## src/rtl/calc_pkg.sv

```systemverilog
// Shared definitions for the calculator key encoder: widths, key type codes,
// opcode constants, error codes, FSM state encoding and the coded command word.
package calc_pkg;

    localparam int unsigned NR_W      = 4;               // operand width
    localparam int unsigned OP_W      = 4;               // opcode width
    localparam int unsigned BASE      = 10;              // multi-digit entry radix
    localparam int unsigned KEY_W     = 2;               // key type width
    localparam int unsigned DATA_W    = 4;               // key payload width
    localparam int unsigned ERR_W     = 2;               // error code width
    localparam int unsigned ACC_W     = NR_W + 4;        // accumulator compute width
    localparam int unsigned CODED_W   = OP_W + 2 * NR_W; // coded command width
    localparam int unsigned MAX_DIGIT = 9;
    localparam int unsigned MAX_OP    = 4;

    typedef enum logic [KEY_W-1:0] {
        KEY_DIGIT = 2'b00,
        KEY_OP    = 2'b01,
        KEY_EQ    = 2'b10,
        KEY_CLR   = 2'b11
    } key_type_e;

    localparam logic [OP_W-1:0] OP_NONE = OP_W'(0);
    localparam logic [OP_W-1:0] OP_ADD  = OP_W'(1);
    localparam logic [OP_W-1:0] OP_SUB  = OP_W'(2);
    localparam logic [OP_W-1:0] OP_MUL  = OP_W'(3);
    localparam logic [OP_W-1:0] OP_DIV  = OP_W'(4);

    localparam logic [ERR_W-1:0] ERR_NONE  = 2'b00;
    localparam logic [ERR_W-1:0] ERR_VALUE = 2'b01; // bad digit or opcode
    localparam logic [ERR_W-1:0] ERR_OVF   = 2'b10; // operand overflow
    localparam logic [ERR_W-1:0] ERR_SEQ   = 2'b11; // key not legal in this state

    typedef enum logic [1:0] {
        S_FIRST  = 2'd0,
        S_SECOND = 2'd1,
        S_SEND   = 2'd2
    } state_e;

    // Command word as consumed by the ALU: {op, b, a}.
    typedef struct packed {
        logic [OP_W-1:0] op;
        logic [NR_W-1:0] b;
        logic [NR_W-1:0] a;
    } coded_t;

endpackage

```

## src/rtl/calc_key_encoder_if.sv

```systemverilog
// Key-event input and coded-command output handshakes of the key encoder.
//   key_valid/key_type/key_data/key_ready : key event stream from the keypad scanner
//   nr_coded/coded_valid/coded_ready      : coded command towards the ALU
//   err_pulse/err_code                    : key rejection reporting
// master = keypad/consumer side, slave = encoder side.
interface calc_key_encoder_if;
    import calc_pkg::*;

    logic              key_valid;
    logic [KEY_W-1:0]  key_type;
    logic [DATA_W-1:0] key_data;
    logic              key_ready;
    coded_t            nr_coded;
    logic              coded_valid;
    logic              coded_ready;
    logic              err_pulse;
    logic [ERR_W-1:0]  err_code;

    modport master (
        output key_valid, key_type, key_data, coded_ready,
        input  key_ready, nr_coded, coded_valid, err_pulse, err_code
    );

    modport slave (
        input  key_valid, key_type, key_data, coded_ready,
        output key_ready, nr_coded, coded_valid, err_pulse, err_code
    );

endinterface

```

## src/rtl/calc_digit_acc.sv

```systemverilog
// Combinational multi-digit accumulator: sum = value*BASE + digit with overflow flag.
//   value_i : current operand
//   digit_i : new digit (range checked by the caller)
//   sum_o   : low NR_W bits of the new operand
//   ovf_o   : new operand does not fit in NR_W bits
module calc_digit_acc
    import calc_pkg::*;
(
    input  logic [NR_W-1:0]   value_i,
    input  logic [DATA_W-1:0] digit_i,
    output logic [NR_W-1:0]   sum_o,
    output logic              ovf_o
);

    logic [ACC_W-1:0] wide;

    // Wide enough for (2^NR_W-1)*BASE + 9, so the overflow test is exact.
    assign wide  = ACC_W'(value_i) * ACC_W'(BASE) + ACC_W'(digit_i);
    assign sum_o = wide[NR_W-1:0];
    assign ovf_o = |wide[ACC_W-1:NR_W];

endmodule

```

## src/rtl/calc_key_encoder.sv

```systemverilog
// Key encoder: assembles digit/operator/equals/clear key events into the coded
// command word {op, b, a} and offers it on a valid/ready handshake.
//   clk  : system clock, rising edge
//   rst  : asynchronous active-low reset
//   bus  : slave side of calc_key_encoder_if (key input, coded output, errors)
module calc_key_encoder
    import calc_pkg::*;
(
    input  logic                 clk,
    input  logic                 rst,
    calc_key_encoder_if.slave    bus
);

    state_e           state_q, state_d;
    logic [NR_W-1:0]  a_q, a_d;
    logic [NR_W-1:0]  b_q, b_d;
    logic [OP_W-1:0]  op_q, op_d;
    logic             b_seen_q, b_seen_d;
    coded_t           nr_coded_q, nr_coded_d;
    logic             coded_valid_q, coded_valid_d;
    logic             err_pulse_q, err_pulse_d;
    logic [ERR_W-1:0] err_code_q, err_code_d;
    logic             key_ready_q, key_ready_d;

    logic             key_fire;
    logic             digit_ok;
    logic             op_ok;
    logic             send_done;
    logic [NR_W-1:0]  a_sum, b_sum;
    logic             a_ovf, b_ovf;
    logic             rej;
    logic [ERR_W-1:0] rej_code;

    assign key_fire  = bus.key_valid && key_ready_q;
    assign digit_ok  = bus.key_data <= DATA_W'(MAX_DIGIT);
    assign op_ok     = (bus.key_data != DATA_W'(0)) && (bus.key_data <= DATA_W'(MAX_OP));
    assign send_done = coded_valid_q && bus.coded_ready;

    calc_digit_acc u_acc_a (
        .value_i (a_q),
        .digit_i (bus.key_data),
        .sum_o   (a_sum),
        .ovf_o   (a_ovf)
    );

    calc_digit_acc u_acc_b (
        .value_i (b_q),
        .digit_i (bus.key_data),
        .sum_o   (b_sum),
        .ovf_o   (b_ovf)
    );

    // State register
    always_ff @(posedge clk or negedge rst) begin
        if (!rst) begin
            state_q <= S_FIRST;
        end else begin
            state_q <= state_d;
        end
    end

    // Next-state logic
    always_comb begin
        state_d = state_q;
        case (state_q)
            S_FIRST: begin
                if (key_fire && (key_type_e'(bus.key_type) == KEY_OP) && op_ok) begin
                    state_d = S_SECOND;
                end
            end
            S_SECOND: begin
                if (key_fire) begin
                    if ((key_type_e'(bus.key_type) == KEY_EQ) && b_seen_q) begin
                        state_d = S_SEND;
                    end else if (key_type_e'(bus.key_type) == KEY_CLR) begin
                        state_d = S_FIRST;
                    end
                end
            end
            S_SEND: begin
                if (send_done) begin
                    state_d = S_FIRST;
                end
            end
            default: state_d = S_FIRST;
        endcase
    end

    // Datapath and output next values
    always_comb begin
        a_d           = a_q;
        b_d           = b_q;
        op_d          = op_q;
        b_seen_d      = b_seen_q;
        nr_coded_d    = nr_coded_q;
        coded_valid_d = coded_valid_q;
        rej           = 1'b0;
        rej_code      = ERR_NONE;

        case (state_q)
            S_FIRST: begin
                if (key_fire) begin
                    case (key_type_e'(bus.key_type))
                        KEY_DIGIT: begin
                            if (!digit_ok) begin
                                rej = 1'b1; rej_code = ERR_VALUE;
                            end else if (a_ovf) begin
                                rej = 1'b1; rej_code = ERR_OVF;
                            end else begin
                                a_d = a_sum;
                            end
                        end
                        KEY_OP: begin
                            if (op_ok) begin
                                op_d = OP_W'(bus.key_data);
                            end else begin
                                rej = 1'b1; rej_code = ERR_VALUE;
                            end
                        end
                        KEY_EQ: begin
                            rej = 1'b1; rej_code = ERR_SEQ;
                        end
                        KEY_CLR: begin
                            a_d      = '0;
                            b_d      = '0;
                            op_d     = OP_NONE;
                            b_seen_d = 1'b0;
                        end
                        default: ;
                    endcase
                end
            end
            S_SECOND: begin
                if (key_fire) begin
                    case (key_type_e'(bus.key_type))
                        KEY_DIGIT: begin
                            if (!digit_ok) begin
                                rej = 1'b1; rej_code = ERR_VALUE;
                            end else if (b_ovf) begin
                                rej = 1'b1; rej_code = ERR_OVF;
                            end else begin
                                b_d      = b_sum;
                                b_seen_d = 1'b1;
                            end
                        end
                        KEY_OP: begin
                            // Operator may only be replaced before any b digit.
                            if (!op_ok) begin
                                rej = 1'b1; rej_code = ERR_VALUE;
                            end else if (b_seen_q) begin
                                rej = 1'b1; rej_code = ERR_SEQ;
                            end else begin
                                op_d = OP_W'(bus.key_data);
                            end
                        end
                        KEY_EQ: begin
                            if (b_seen_q) begin
                                nr_coded_d    = '{op: op_q, b: b_q, a: a_q};
                                coded_valid_d = 1'b1;
                            end else begin
                                rej = 1'b1; rej_code = ERR_SEQ;
                            end
                        end
                        KEY_CLR: begin
                            a_d      = '0;
                            b_d      = '0;
                            op_d     = OP_NONE;
                            b_seen_d = 1'b0;
                        end
                        default: ;
                    endcase
                end
            end
            S_SEND: begin
                if (send_done) begin
                    coded_valid_d = 1'b0;
                    a_d           = '0;
                    b_d           = '0;
                    op_d          = OP_NONE;
                    b_seen_d      = 1'b0;
                end
            end
            default: ;
        endcase

        err_pulse_d = rej;
        err_code_d  = rej ? rej_code : err_code_q;
        // Registered from next state so it tracks the state with no extra cycle.
        key_ready_d = (state_d != S_SEND);
    end

    // Datapath and output registers
    always_ff @(posedge clk or negedge rst) begin
        if (!rst) begin
            a_q           <= '0;
            b_q           <= '0;
            op_q          <= OP_NONE;
            b_seen_q      <= 1'b0;
            nr_coded_q    <= '0;
            coded_valid_q <= 1'b0;
            err_pulse_q   <= 1'b0;
            err_code_q    <= ERR_NONE;
            key_ready_q   <= 1'b1;
        end else begin
            a_q           <= a_d;
            b_q           <= b_d;
            op_q          <= op_d;
            b_seen_q      <= b_seen_d;
            nr_coded_q    <= nr_coded_d;
            coded_valid_q <= coded_valid_d;
            err_pulse_q   <= err_pulse_d;
            err_code_q    <= err_code_d;
            key_ready_q   <= key_ready_d;
        end
    end

    assign bus.key_ready   = key_ready_q;
    assign bus.nr_coded    = nr_coded_q;
    assign bus.coded_valid = coded_valid_q;
    assign bus.err_pulse   = err_pulse_q;
    assign bus.err_code    = err_code_q;

endmodule

```

## src/flat_wrapper.sv

```systemverilog
// flat-port wrapper written by rule: the top's interface ports become plain ports
module calc_key_encoder_flat import calc_pkg::*;
  (clk, rst, bus_key_valid, bus_key_type, bus_key_data, bus_coded_ready, bus_key_ready, bus_nr_coded, bus_coded_valid, bus_err_pulse, bus_err_code);
  calc_key_encoder_if bus_i ();
  input  logic clk;
  input  logic rst;
  input wire logic [$bits(bus_i.key_valid)-1:0] bus_key_valid;
  input wire logic [$bits(bus_i.key_type)-1:0] bus_key_type;
  input wire logic [$bits(bus_i.key_data)-1:0] bus_key_data;
  input wire logic [$bits(bus_i.coded_ready)-1:0] bus_coded_ready;
  output wire logic [$bits(bus_i.key_ready)-1:0] bus_key_ready;
  output wire logic [$bits(bus_i.nr_coded)-1:0] bus_nr_coded;
  output wire logic [$bits(bus_i.coded_valid)-1:0] bus_coded_valid;
  output wire logic [$bits(bus_i.err_pulse)-1:0] bus_err_pulse;
  output wire logic [$bits(bus_i.err_code)-1:0] bus_err_code;
  assign bus_i.key_valid = bus_key_valid;
  assign bus_i.key_type = bus_key_type;
  assign bus_i.key_data = bus_key_data;
  assign bus_i.coded_ready = bus_coded_ready;
  assign bus_key_ready = bus_i.key_ready;
  assign bus_nr_coded = bus_i.nr_coded;
  assign bus_coded_valid = bus_i.coded_valid;
  assign bus_err_pulse = bus_i.err_pulse;
  assign bus_err_code = bus_i.err_code;
  calc_key_encoder u_core (.clk(clk), .rst(rst), .bus(bus_i));
endmodule
```

## config.mk

```make
export PLATFORM = asap7
export DESIGN_NAME = calc_key_encoder_flat
export DESIGN_NICKNAME = d
export VERILOG_FILES = /design/src/rtl/calc_pkg.sv /design/src/rtl/calc_key_encoder_if.sv /design/src/rtl/calc_digit_acc.sv /design/src/rtl/calc_key_encoder.sv /design/src/flat_wrapper.sv
export SDC_FILE = /design/constraint.sdc
export NUM_CORES = 1
export LEC_CHECK = 0
export ABC_AREA = 1
export ABC_CLOCK_PERIOD_IN_PS = 270
export BUFFER_PORTS_ARGS = -buffer_cell BUFx2_ASAP7_75t_R
export CELL_PAD_IN_SITES_DETAIL_PLACEMENT = 0
export CELL_PAD_IN_SITES_GLOBAL_PLACEMENT = 1
export CORE_ASPECT_RATIO = 0.8
export CORE_UTILIZATION = 30
export CORNER = BC
export DETAILED_ROUTE_END_ITERATION = 8
export PLACE_DENSITY_LB_ADDON = 0.1
export REMOVE_ABC_BUFFERS = 1
export SKIP_CTS_REPAIR_TIMING = 1
export SYNTH_ARGS = -nofsm -noshare
export SYNTH_HDL_FRONTEND = slang
export SYNTH_SLANG_ARGS = --single-unit
```

## constraint.sdc

```tcl
# times in ps, capacitances in fF
create_clock -name clk -period 270 [get_ports clk]
set_input_delay 54 -clock clk [delete_from_list [all_inputs] [get_ports clk]]
set_output_delay 54 -clock clk [all_outputs]
set_load 1 [all_outputs]
```

# Word-level counts from Yosys, hierarchy flattened
# Cells that the tools add are included.
# op_classes
n_addsub	2
multipliers	2
div_mod_pow	0
order_cmp	2
n_eq_ne	24
shifts	0
muxes	65
bitwise_logic	0
n_reduce_logical	18
# op_table
cell	count
4-bit two-way mux	14
4-bit case mux with 3 select lines	3
4-bit case mux with 2 select lines	4
2-bit two-way mux	14
1-bit two-way mux	20
3-bit by 2-bit inequality test with 1-bit output, second input constant	6
2-bit case mux with 3 select lines	3
8-bit by 4-bit adder with 8-bit output	2
8-bit AND reduction	2
4-bit by 3-bit multiplier with 7-bit output, second input constant	2
2-bit by 1-bit inequality test with 1-bit output, second input constant	7
3-bit inequality test, second input constant	3
1-bit case mux with 3 select lines	3
9-bit AND reduction	1
4-bit OR reduction	2
2-bit equality test, second input constant	3
1-bit logical AND	6
3-bit by 1-bit inequality test with 1-bit output, second input constant	2
1-bit case mux with 2 select lines	3
5-bit AND reduction	1
2-bit by 1-bit equality test with 1-bit output, second input constant	2
4-bit by 3-bit less-or-equal comparator with 1-bit output, second input constant	1
4-bit less-or-equal comparator, second input constant	1
2-bit zero test	2
6 further kinds	6
# word_totals
ff_bits	32
latchBits	0
ram_bits	0
romBits	0
inputBits	10
memories	0

# Depth between registers and ports, before layout
# Gate-level depths: netlist of the first run.
# depth
depth_word	8
depth_mapped	9

# Modules after synthesis
# Synthesis of the first run repeated with hierarchy kept, for this count alone.
# hier_totals
hier_cells	279
area_unflattened_um2	34.555
# by_module_without_submodules
module	n_inst	cells_each	area_per_inst_um2	seq_area_each_um2
calc_key_encoder	1	231	29.481	12.131
calc_digit_acc	2	24	2.537	0.000

# Least setup slack after synthesis of the first run
# OpenSTA, ideal clock, no wires.
# synth_path
kind	input to register
start	input port bus_key_data[1]
end	register u_core.b_seen_q
t_arrival_ps	185.4
slack_ps	69.4
stages	8
path_cell_list	INVx2 > OR2x2 > FAx1 > OAI21x1 > NAND2x1 > OAI21x1 > AO21x1 > NAND2x2
# synth_via
elab_chain_cells	4
elab_cells_between_ends	6
classes_between	1 x add/sub; 1 x order compare; 2 x eq/ne; 2 x reduce/logical
# synth_rtl
element	line	text
from (decl)	flat_wrapper.sv:9	input wire logic [$bits(bus_i.key_data)-1:0] bus_key_data;
8-bit by 4-bit adder with 8-bit output	calc_digit_acc.sv:18	assign wide = ACC_W'(value_i) * ACC_W'(BASE) + ACC_W'(digit_i);
4-bit OR reduction	calc_digit_acc.sv:20	assign ovf_o = |wide[ACC_W-1:NR_W];
3-bit inequality test (no line)	-	
8-bit AND reduction (no line) *	-	
to (signal assigned)	calc_key_encoder.sv:208	b_seen_q <= b_seen_d;
to (decl)	calc_key_encoder.sv:18	logic b_seen_q, b_seen_d;
# Mark *: on every way between the ends. The rest lies on a longest branch, timed or not.
# A chain may end at the register's enable or synchronous reset.

# Worst setup path after layout of the first run
# layout_path
start	register u_core.b_q[0]
end	register u_core.b_seen_q
# layout_via
elab_chain_cells	5
# layout_rtl
element	line	text
from (decl)	calc_key_encoder.sv:16	logic [NR_W-1:0] b_q, b_d;
from (signal assigned)	calc_key_encoder.sv:196	b_q <= '0;
from (signal assigned)	calc_key_encoder.sv:206	b_q <= b_d;
4-bit by 3-bit multiplier with 7-bit output	calc_digit_acc.sv:18	
8-bit by 4-bit adder with 8-bit output	calc_digit_acc.sv:18	
4-bit OR reduction	calc_digit_acc.sv:20	
3-bit inequality test (no line)	-	
8-bit AND reduction (no line)	-	
# No other way between the ends.

==> results by group, run 1 <==
Pwr
  – Clock power frac: between 40% and 50%
  – Sequential cell fraction of total power: 39.7%
  – Leak: 19.9 nW
  – Net Sw Frac: about 31%
  – Maximum resistive drop on vdd: 0.00428 V
  – Pint: 0.203 mW
  – Logic pwr share: between 10% and 20%
  – PD cells: between 8000 and 9000 mW/mm²
  – Power consumption: 0.295 mW
  – NetSw: 0.0918 mW

Critical path
  – Most frequent CP cell: OAI21x1
  – Slowest-stage cell, CP: DFFASRHQNx1
  – Reg2reg setup slack: 49 ps
  – RR Startpoint: u_core.b_q[0]
  – R2R cell count: 7
  – Arr. time, crit path: approximately 250 ps
  – CP startpoint: u_core.b_q[0]
  – Max FO, Critical Path: 6
  – CP max stage delay: 64 ps
  – Reg2reg end: u_core.b_seen_q
  – Setup crit end: u_core.b_seen_q
  – CP Capture Type: register
  – WS Path Type: register to register
  – Setup crit start kind: register
  – Critical-path cell list: OR2x2, FAx1, OAI21x1, NAND2x1, OAI21x1, AO21x1, NAND2x2
  – CP required: roughly 300 ps

Global route
  – Total track usage: 5.11%
  – Largest net degree at the start of global routing: 22
  – Overflow after GRT: 0
  – Vias in the first global route: around 1900
  – First-pass GRT wire length: 948 µm

Clock tree
  – Clock network latency to the later pin of the worst-skew pair: 41 ps
  – Number of buffers created by CTS: 5
  – Sink Count: 32
  – Clock buffer depth: 2
  – Maximum level of the CTS H-tree: 2
  – Clk pin slew, worst setup/hold paths: 16 ps
  – TritonCTS clock tree: done
  – CTS root buffer: BUFx4

Timing
  – Fmax achieved: 4.52 GHz
  – Final Max Tran Viols: 0
  – Worst Tran Pin Value: 75.0 ps
  – Period utilisation layout: 82.0%
  – Layout Skew: 2.34 ps
  – Setup TNS: 0 ps
  – Worst hold slack: 15.1 ps
  – Hold Violations, Final: 0
  – Worst slew margin: around three quarters
  – Unrepaired setup endpoints after global routing: no
  – Fin crit period: 221 ps
  – Final setup fails: 0

Synthesis
  – Warnings from Yosys: 1
  – Yosys top cell area share: approximately 40%
  – Syn Area/Cell: 0.132 µm²
  – Synth cell types: 33
  – Synthesized instance count: 230
  – #FFs+latches synth: 32
  – Ys async rst share: 100%
  – Netlist Area Pre-Place: about 30 µm²
  – Top cells by area, synth: DFFASRHQNx1 40%, OAI21x1 8.0%, NAND2x1 6.6%
  – Cell taking the most area after synthesis: DFFASRHQNx1
  – Sequential area share after synthesis: 39.9%
  – Post-synth top cells: 34 x INVx1, 32 x DFFASRHQNx1, 23 x NAND2x1, 23 x NOR2x1, 22 x AO21x1
  – Ys flop type: DFFASRHQNx1
  – Top-count cell post-synth: INVx1

Detailed routing
  – TritonRoute pass-1 iters: 2
  – Vias: around 2000
  – Drc violations: 0
  – Antenna Nets Post-Route: 0
  – Avg WL per Cell: 1.58 µm
  – WL final: around 560 µm
  – First DRT Iteration DRCs: 47
  – Vias/cell: 5.71

Floorplanning
  – Core Region: 100 µm²
  – # IOs: 27
  – Overall die width: ~13 µm
  – Die area: 146 µm²
  – Die extent in y: 11.0 µm
  – # rows: 33
  – Initial core utilization: 30.4%

Placed design
  – Placed instance area: 35.2 µm²
  – DP Wirelength: 460 µm
  – GPL Wtd Cong: 0.553
  – IO Port Bufs: 26

Hold path
  – Hold Crit Class: primary input to asynchronous set/reset pin

Status
  – Status: completed

Layout
  – Post-route cell area: 36.1 µm²
  – Share of cells above drive strength 1: 24.4%
  – # nets final: about 300
  – P&R area growth vs syn: 18.7%
  – Ant diodes: 0

Flow run
  – Number of max-cap violations: 0
[how the worst min path moves through the flow]
stage / endpoint / slack, ps / depth (start not counted)
3_3_place_gp: u_core.bus.err_code[0] / 38 / 1
5_1_grt: u_core.a_q[1] / 14 / 1
2_1_floorplan: u_core.bus.key_ready / 28 / 0
6_report: u_core.a_q[1] / 15 / 1
4_1_cts: u_core.a_q[1] / 15 / 1
3_5_place_dp: u_core.bus.err_code[1] / 38 / 1
[cell families (layout without fill, tap and decap cells)]
logic type | count (synthesis) | after routing | share of synthesized area, %
AO/OA/AOI/OAI | 63 | 63 | 22.3
other | 1 | 32 | 0.144
buffers and inverters | 48 | 78 | 8.39
XOR/XNOR | 5 | 5 | 2.83
adder cells (fa/ha/maj) | 2 | 2 | 1.34
flip-flops | 32 | 32 | 39.9
AND/OR/NAND/NOR | 79 | 79 | 25.2
[state kept, by name (all words and copies together) (netlist names)]
| register | count |
|---|---|
| u_core.bus.err_pulse | 1 |
| u_core.a_q | 4 |
| u_core.bus.key_ready | 1 |
| u_core.op_q | 4 |
| u_core.bus.nr_coded | 12 |
| u_core.bus.coded_valid | 1 |
| u_core.b_q | 4 |
| u_core.state_q | 2 |
| u_core.bus.err_code | 2 |
| u_core.b_seen_q | 1 |
[cell type report]
cell class | instances | area [µm²]
Clock buffer | 7 | 0.816
Clock inverter | 1 | 0.0729
Fill cell | 548 | 64.0
Inverter | 43 | 2.08
Multi-Input combinational cell | 149 | 15.7
Sequential cell | 32 | 12.1
Tap cell | 66 | 1.92
Tie cell | 32 | 1.40
Timing Repair Buffer | 27 | 1.98
[per-stage QoR]
stage | std cells | worst slack [ps] | utilization, %
6_report | 357 | 48.6 | 36.1
2_1_floorplan | 256 | 63.3 | -
4_1_cts | 357 | 48.6 | 36.1
5_1_grt | 357 | 41.7 | 36.1
3_5_place_dp | 349 | 32.0 | 35.2
3_3_place_gp | 349 | 36.7 | 35.2
[layout by cell type (no fill, tap or decap), types with 3 or more instances in the layout]
| cell type | Yosys | layout |
|---|---|---|
| INVx1 | 34 | 34 |
| DFFASRHQNx1 | 32 | 32 |
| TIEHIx1 | 1 | 32 |
| BUFx2 | 2 | 27 |
| NOR2x1 | 23 | 23 |
| NAND2x1 | 23 | 23 |
| AO21x1 | 22 | 22 |
| OAI21x1 | 21 | 21 |
| AND2x2 | 11 | 11 |
| AND3x1 | 9 | 9 |
| AOI21x1 | 9 | 9 |
| OA21x2 | 6 | 6 |
| INVx2 | 5 | 5 |
| BUFx4 | 0 | 5 |
| INVx3 | 3 | 4 |
| NOR2x2 | 3 | 3 |
[power groups by stage]
stage,sequential [mW],combinational [mW],clock [mW]
3_3_place_gp,0.120,0.0383,0
2_1_floorplan,0.120,0.0255,0
4_1_cts,0.117,0.0380,0.143
5_1_grt,0.117,0.0403,0.148
6_report,0.117,0.0377,0.140
3_5_place_dp,0.120,0.0379,0
[routing by layer]
metal  vias up  routed length, µm  track usage (%)
M7           -                  0                0
M6           0                  0                0
M5           0                 17             1.43
M4          23                 31             2.00
M3          67                243             8.89
M2        1145                271             12.8
M1         802                  -                -
[critical path, delay by kind of cell, from the launching register on]
| kind | cells | cell delay (ps) |
|---|---|---|
| AND/OR/NAND/NOR | 3 | 47 |
| flip-flops | 1 | 64 |
| AO/OA/AOI/OAI | 3 | 65 |
| adder cells (fa/ha/maj) | 1 | 29 |
Power figures use the tool's default switching activity.
==> inputs of run 2 (changes only) <==
- ABC_CLOCK_PERIOD_IN_PS: 270 -> 204
- clock period: 270 -> 204 ps (I/O delays scaled with it)
==> results by group, run 2 (synthesis results as in run 1) <==
Status
  – Status: completed

Detailed routing
  – Vias/cell: approximately 5.5
  – TritonRoute pass-1 iters: 2
  – First DRT Iteration DRCs: 31
  – Drc violations: 0
  – WL final: 582 µm
  – Vias: 2125
  – Avg WL per Cell: roughly 1.5 µm
  – Antenna Nets Post-Route: 0

Pwr
  – PD cells: roughly 10000 mW/mm²
  – Maximum resistive drop on vdd: 0.00425 V
  – Leak: ~23 nW

Flow run
  – Number of max-cap violations: 0

Timing
  – Final setup fails: 0
  – Unrepaired setup endpoints after global routing: no
  – Layout Skew: 1.86 ps
  – Setup TNS: 0 ps
  – Fmax achieved: 5.10 GHz
  – Hold Violations, Final: 0
  – Worst Tran Pin Value: 74.2 ps
  – Period utilisation layout: 96.2%
  – Fin crit period: 196 ps
  – Worst slew margin: between 70 and 80%
  – Final Max Tran Viols: 0

Global route
  – Largest net degree at the start of global routing: 22
  – Total track usage: 5.23%
  – Overflow after GRT: 0
  – First-pass GRT wire length: 969 µm
  – Vias in the first global route: 2016

Clock tree
  – Sink Count: 32
  – Clock buffer depth: 2
  – CTS root buffer: BUFx4
  – Clock network latency to the later pin of the worst-skew pair: 41 ps
  – TritonCTS clock tree: done
  – Maximum level of the CTS H-tree: 2
  – Number of buffers created by CTS: 5
  – Clk pin slew, worst setup/hold paths: 15 ps

Layout
  – Ant diodes: 0
  – Most common cell after layout, fill and taps aside: INVx1
  – Largest register FFs: 12
  – Share of cells above drive strength 1: 30.6%
  – Most frequent cells in the layout: 34 x INVx1, 32 x DFFASRHQNx1, 32 x TIEHIx1, 27 x BUFx2, 25 x BUFx3
  – P&R area growth vs syn: 26.9%
  – Final core occ: 38.6%
  – # nets final: between 300 and 400

Placed design
  – IO Port Bufs: 26
  – GPL Wtd Cong: 0.519
  – DP Wirelength: ~470 µm

Floorplanning
  – # IOs: 27
  – Overall die width: about 13 µm
  – Die area: 146 µm²
  – Core Region: roughly 100 µm²
  – Initial core utilization: about 30%
  – # rows: 33
  – Die extent in y: 11.0 µm

Critical path
  – R2R cell count: 8
  – Arr. time, crit path: ~220 ps
  – Setup crit start kind: register
  – WS Path Type: register to register
  – Max FO, Critical Path: 6
  – CP required: between 200 and 250 ps
  – CP Capture Type: register

Hold path
  – Hold Crit Class: primary input to asynchronous set/reset pin
-- run 2: final cells by class --
class / instances / area (µm²)
multi-input combinational: 149 / 15.7
clock buffer: 7 / 0.816
tie: 32 / 1.40
tap: 66 / 1.92
inverter: 43 / 2.11
timing repair buffer: 54 / 4.52
fill: 551 / 61.5
sequential: 32 / 12.1
-- run 2: through the flow --
stage	total power [mW]	area (µm²)	setup slack [ps]	cells	hold slack (ps)
floorplan	0.193	31.3	-2.68	256	15.0
global placement	0.217	37.4	-2.52	372	38.1
detailed placement	0.217	37.4	-3.39	372	38.4
CTS	0.395	38.2	4.15	379	7.55
global route	0.405	38.6	0.0402	383	6.68
finish	0.388	38.6	7.77	383	7.38
-- run 2: worst paths after layout --
kind                                        startpoint                      to  slack (ps)
worst max-delay path                     u_core.b_q[0]           u_core.b_q[1]           8
worst min-delay path                               rst  u_core.bus.nr_coded[1]           7
worst max register to register           u_core.b_q[0]           u_core.b_q[1]           8
worst min register to register  u_core.bus.err_code[1]  u_core.bus.err_code[1]          38
max in group asynchronous                          rst           u_core.a_q[0]         148
min in group clk                       bus_key_data[0]           u_core.b_q[0]          18
-- run 2: where the power goes --
group          internal [mW]  leakage [nW]  switching, mW  total (mW)
logic                 0.0193          18.7         0.0380      0.0573
registers              0.155          3.55              0       0.155
clock network         0.0977         0.652         0.0783       0.176
-- run 2: layer usage --
| metal | vias to the layer above | wire length (µm) | track usage [%] |
|---|---|---|---|
| M1 | 853 | - | - |
| M2 | 1182 | 280 | 12.9 |
| M3 | 67 | 248 | 9.21 |
| M4 | 23 | 36 | 2.11 |
| M5 | 0 | 17 | 1.48 |
| M6 | 0 | 0 | 0 |
| M7 | - | 0 | 0 |
-- run 2: critical path: stages, from the launching register on --
cell and delay (ps):
DFFASRHQNx1 48, BUFx3 18, XNOR2x1 18, NOR2x1 14, OAI21x1 16, NAND2x1 10
OAI21x1 25, NAND3x2 20, OAI21x1 14
==> inputs of run 3 (changes only) <==
- ABC_AREA: 1 -> default
==> results by group, run 3 <==
Detailed routing
  – WL final: 568 µm
  – DRT M2 WL: 259 µm
  – M4 WL: 30 µm
  – Drc violations: 0
  – Antenna Nets Post-Route: 0
  – Vias/cell: 5.70
  – Vias: 2019
  – Avg WL per Cell: 1.60 µm
  – First DRT Iteration DRCs: 70
  – DR WL M3: ~260 µm
  – TritonRoute pass-1 iters: 4

Critical path
  – Reg2reg setup slack: -10 ps
  – Arr. time, crit path: 243 ps
  – CP required: about 230 ps
  – CP startpoint: u_core.a_q[0]
  – Slowest-stage cell, CP: DFFASRHQNx1
  – Setup crit end: u_core.a_q[1]
  – RR Startpoint: u_core.a_q[0]
  – CP max stage delay: 46 ps
  – WS Path Type: register to register
  – CP Capture Type: register
  – Critical-path cell list: INVx2, NAND2x2, FAx1, INVx1, MAJx2, AO31x2, AND4x1, AND5x1, AO21x1
  – Max FO, Critical Path: 4
  – Setup crit start kind: register
  – Reg2reg end: u_core.a_q[1]
  – R2R cell count: 9

Synthesis
  – XOR/XNOR Fraction of Synth Area: under 10%
  – Complex-gate fraction of the synthesized area: 21.2%
  – Cell taking the most area after synthesis: DFFASRHQNx1
  – Sequential area share after synthesis: 42.8%
  – Netlist Area Pre-Place: approximately 28 µm²
  – Largest family of logic cells by synthesized area: compound AO/OA/AOI/OAI gates
  – Top cells by area, synth: DFFASRHQNx1 43%, NAND2x1 8.0%, OA21x2 6.1%
  – Synthesized instance count: 204
  – Post-synthesis simple-gate area fraction: 20.2%
  – Yosys top cell area share: roughly 43%
  – Ys flop type: DFFASRHQNx1
  – #FFs+latches synth: 32
  – Top-count cell post-synth: INVx1
  – Syn Area/Cell: roughly 0.14 µm²
  – Post-synth top cells: 39 x INVx1, 32 x DFFASRHQNx1, 26 x NAND2x1, 17 x OA21x2, 12 x AO21x1
  – Ys async rst share: 100%
  – Synth cell types: 36
  – Warnings from Yosys: 1
  – Adder-cell area share of the yosys netlist: under 10%

Layout
  – Post-route cell area: 36.4 µm²
  – Most frequent cells in the layout: 37 x INVx1, 32 x BUFx3, 32 x DFFASRHQNx1, 32 x TIEHIx1, 26 x BUFx2
  – Most common cell after layout, fill and taps aside: INVx1
  – FF/Latch Area: around 12 µm²
  – Multi-input logic area: roughly 14 µm²
  – # nets final: 304
  – Ant diodes: 0
  – Share of cells above drive strength 1: about two fifths
  – P&R area growth vs syn: 28.2%
  – Cell Count, Final, Fillers Out: 354
  – Largest register FFs: 12
  – Layout fillers: 486

Clock tree
  – Clk pin slew, worst setup/hold paths: 16 ps
  – TritonCTS clock tree: done
  – Number of buffers created by CTS: 5
  – Clock network latency to the later pin of the worst-skew pair: 41 ps
  – Sink Count: 32
  – Maximum level of the CTS H-tree: 2
  – CTS root buffer: BUFx4
  – Clock buffer depth: 2

Hold path
  – Hold Crit Class: primary input to asynchronous set/reset pin

Timing
  – Fin crit period: 214 ps
  – Final Max Tran Viols: 0
  – Period utilisation layout: 105%
  – Worst slew margin: 71.6%
  – Setup ws final: -10.4 ps
  – Unrepaired setup endpoints after global routing: yes
  – Worst Tran Pin Value: a little over 90 ps
  – Layout Skew: 2.52 ps
  – Final setup fails: 7
  – Hold Violations, Final: 0
  – Fmax achieved: 4.67 GHz

Global route
  – First-pass GRT wire length: ~940 µm
  – Largest net degree at the start of global routing: 27
  – Overflow after GRT: 0
  – Vias in the first global route: 2025
  – Total track usage: 5.45%

Floorplanning
  – Die area: 138 µm²
  – Overall die width: about 13 µm
  – Initial core utilization: 31.4%
  – Die extent in y: 10.7 µm
  – # rows: 31
  – # IOs: 27
  – Core Region: 90.4 µm²

Placed design
  – IO Port Bufs: 26
  – Placed instance area: 35.2 µm²
  – Cells after DPL: 345
  – GPL Wtd Cong: 0.536
  – DP Wirelength: 449 µm

Pwr
  – Leak: 20.1 nW
  – Maximum resistive drop on vdd: 0.00763 V
  – PD cells: between 20000 and 25000 mW/mm²

Status
  – Violated checks: negative setup slack
  – Status: finished with violations

Flow run
  – Number of max-cap violations: 0
## run 3: cell types whose count changed after synthesis, sizes merged, moves of 6 or more
cell   delta
NOR2     -23
AO21     -11
OA21     +11
AOI21     -7
OAI21    -14
AND2      -6
## run 3: worst max-delay path: cells and delay by family (launching register included)
| family | cells | cell delay [ps] |
|---|---|---|
| AOI/OAI and AO/OA | 2 | 29 |
| adders and majority gates | 2 | 36 |
| buffers and inverters | 2 | 21 |
| DFF | 1 | 46 |
| and+or+nand+nor | 3 | 69 |
## run 3: power by group
part | internal (mW) | switching, mW | leakage [nW]
registers | 0.250 | 0.0272 | 3.44
clock network | 0.102 | 0.0802 | 0.685
logic | 0.199 | 0.172 | 15.9
## run 3: area by class of cell
type / count / share of cell area [%]
Tap cell: 62 / 4.97
Multi-Input combinational cell: 123 / 37.6
Sequential cell: 32 / 33.4
Tie cell: 32 / 3.85
Inverter: 40 / 4.93
Clock buffer: 7 / 2.37
Timing Repair Buffer: 58 / 12.9
## run 3: metrics by stage
stage               util (%)  power, mW  setup WS, ps  TNS (ps)  hold WS, ps
floorplan                  -      0.531         -31.1      -273         15.0
global placement        38.9      0.647         -24.6      -226         42.0
detailed placement      38.9      0.646         -26.3      -240         42.2
CTS                     39.9      0.829         -23.7      -202         13.4
global route            40.2      0.865         -15.6     -93.2         12.8
finish                  40.2      0.831         -10.4     -32.9         10.6
## run 3: layer usage
layer	part of all wire, %	track usage, %	vias up
M1	-	-	814
M2	46	12.7	1125
M3	45	10.4	59
M4	5.3	1.75	21
M5	4.0	1.76	0
M6	0	0	0
M7	0	0	-
## run 3: worst min-delay path by stage
| stage | start | end | slack (ps) | cells past startpoint |
|---|---|---|---|---|
| after floorplan | rst | u_core.bus.key_ready | 15 | 0 |
| after CTS | rst | u_core.bus.nr_coded[6] | 13 | 1 |
| after detailed placement | u_core.op_q[3] | u_core.op_q[3] | 42 | 1 |
| after global routing | rst | u_core.bus.nr_coded[6] | 13 | 1 |
| after global placement | u_core.op_q[3] | u_core.op_q[3] | 42 | 1 |
| final | rst | u_core.bus.nr_coded[6] | 11 | 1 |
## run 3: kinds of logic after synthesis
logic type,after synthesis
DFF,32
adders and majority gates,4
buffers and inverters,48
AOI/OAI and AO/OA,53
xor gates and xnor gates,7
other,1
and+or+nand+nor,59
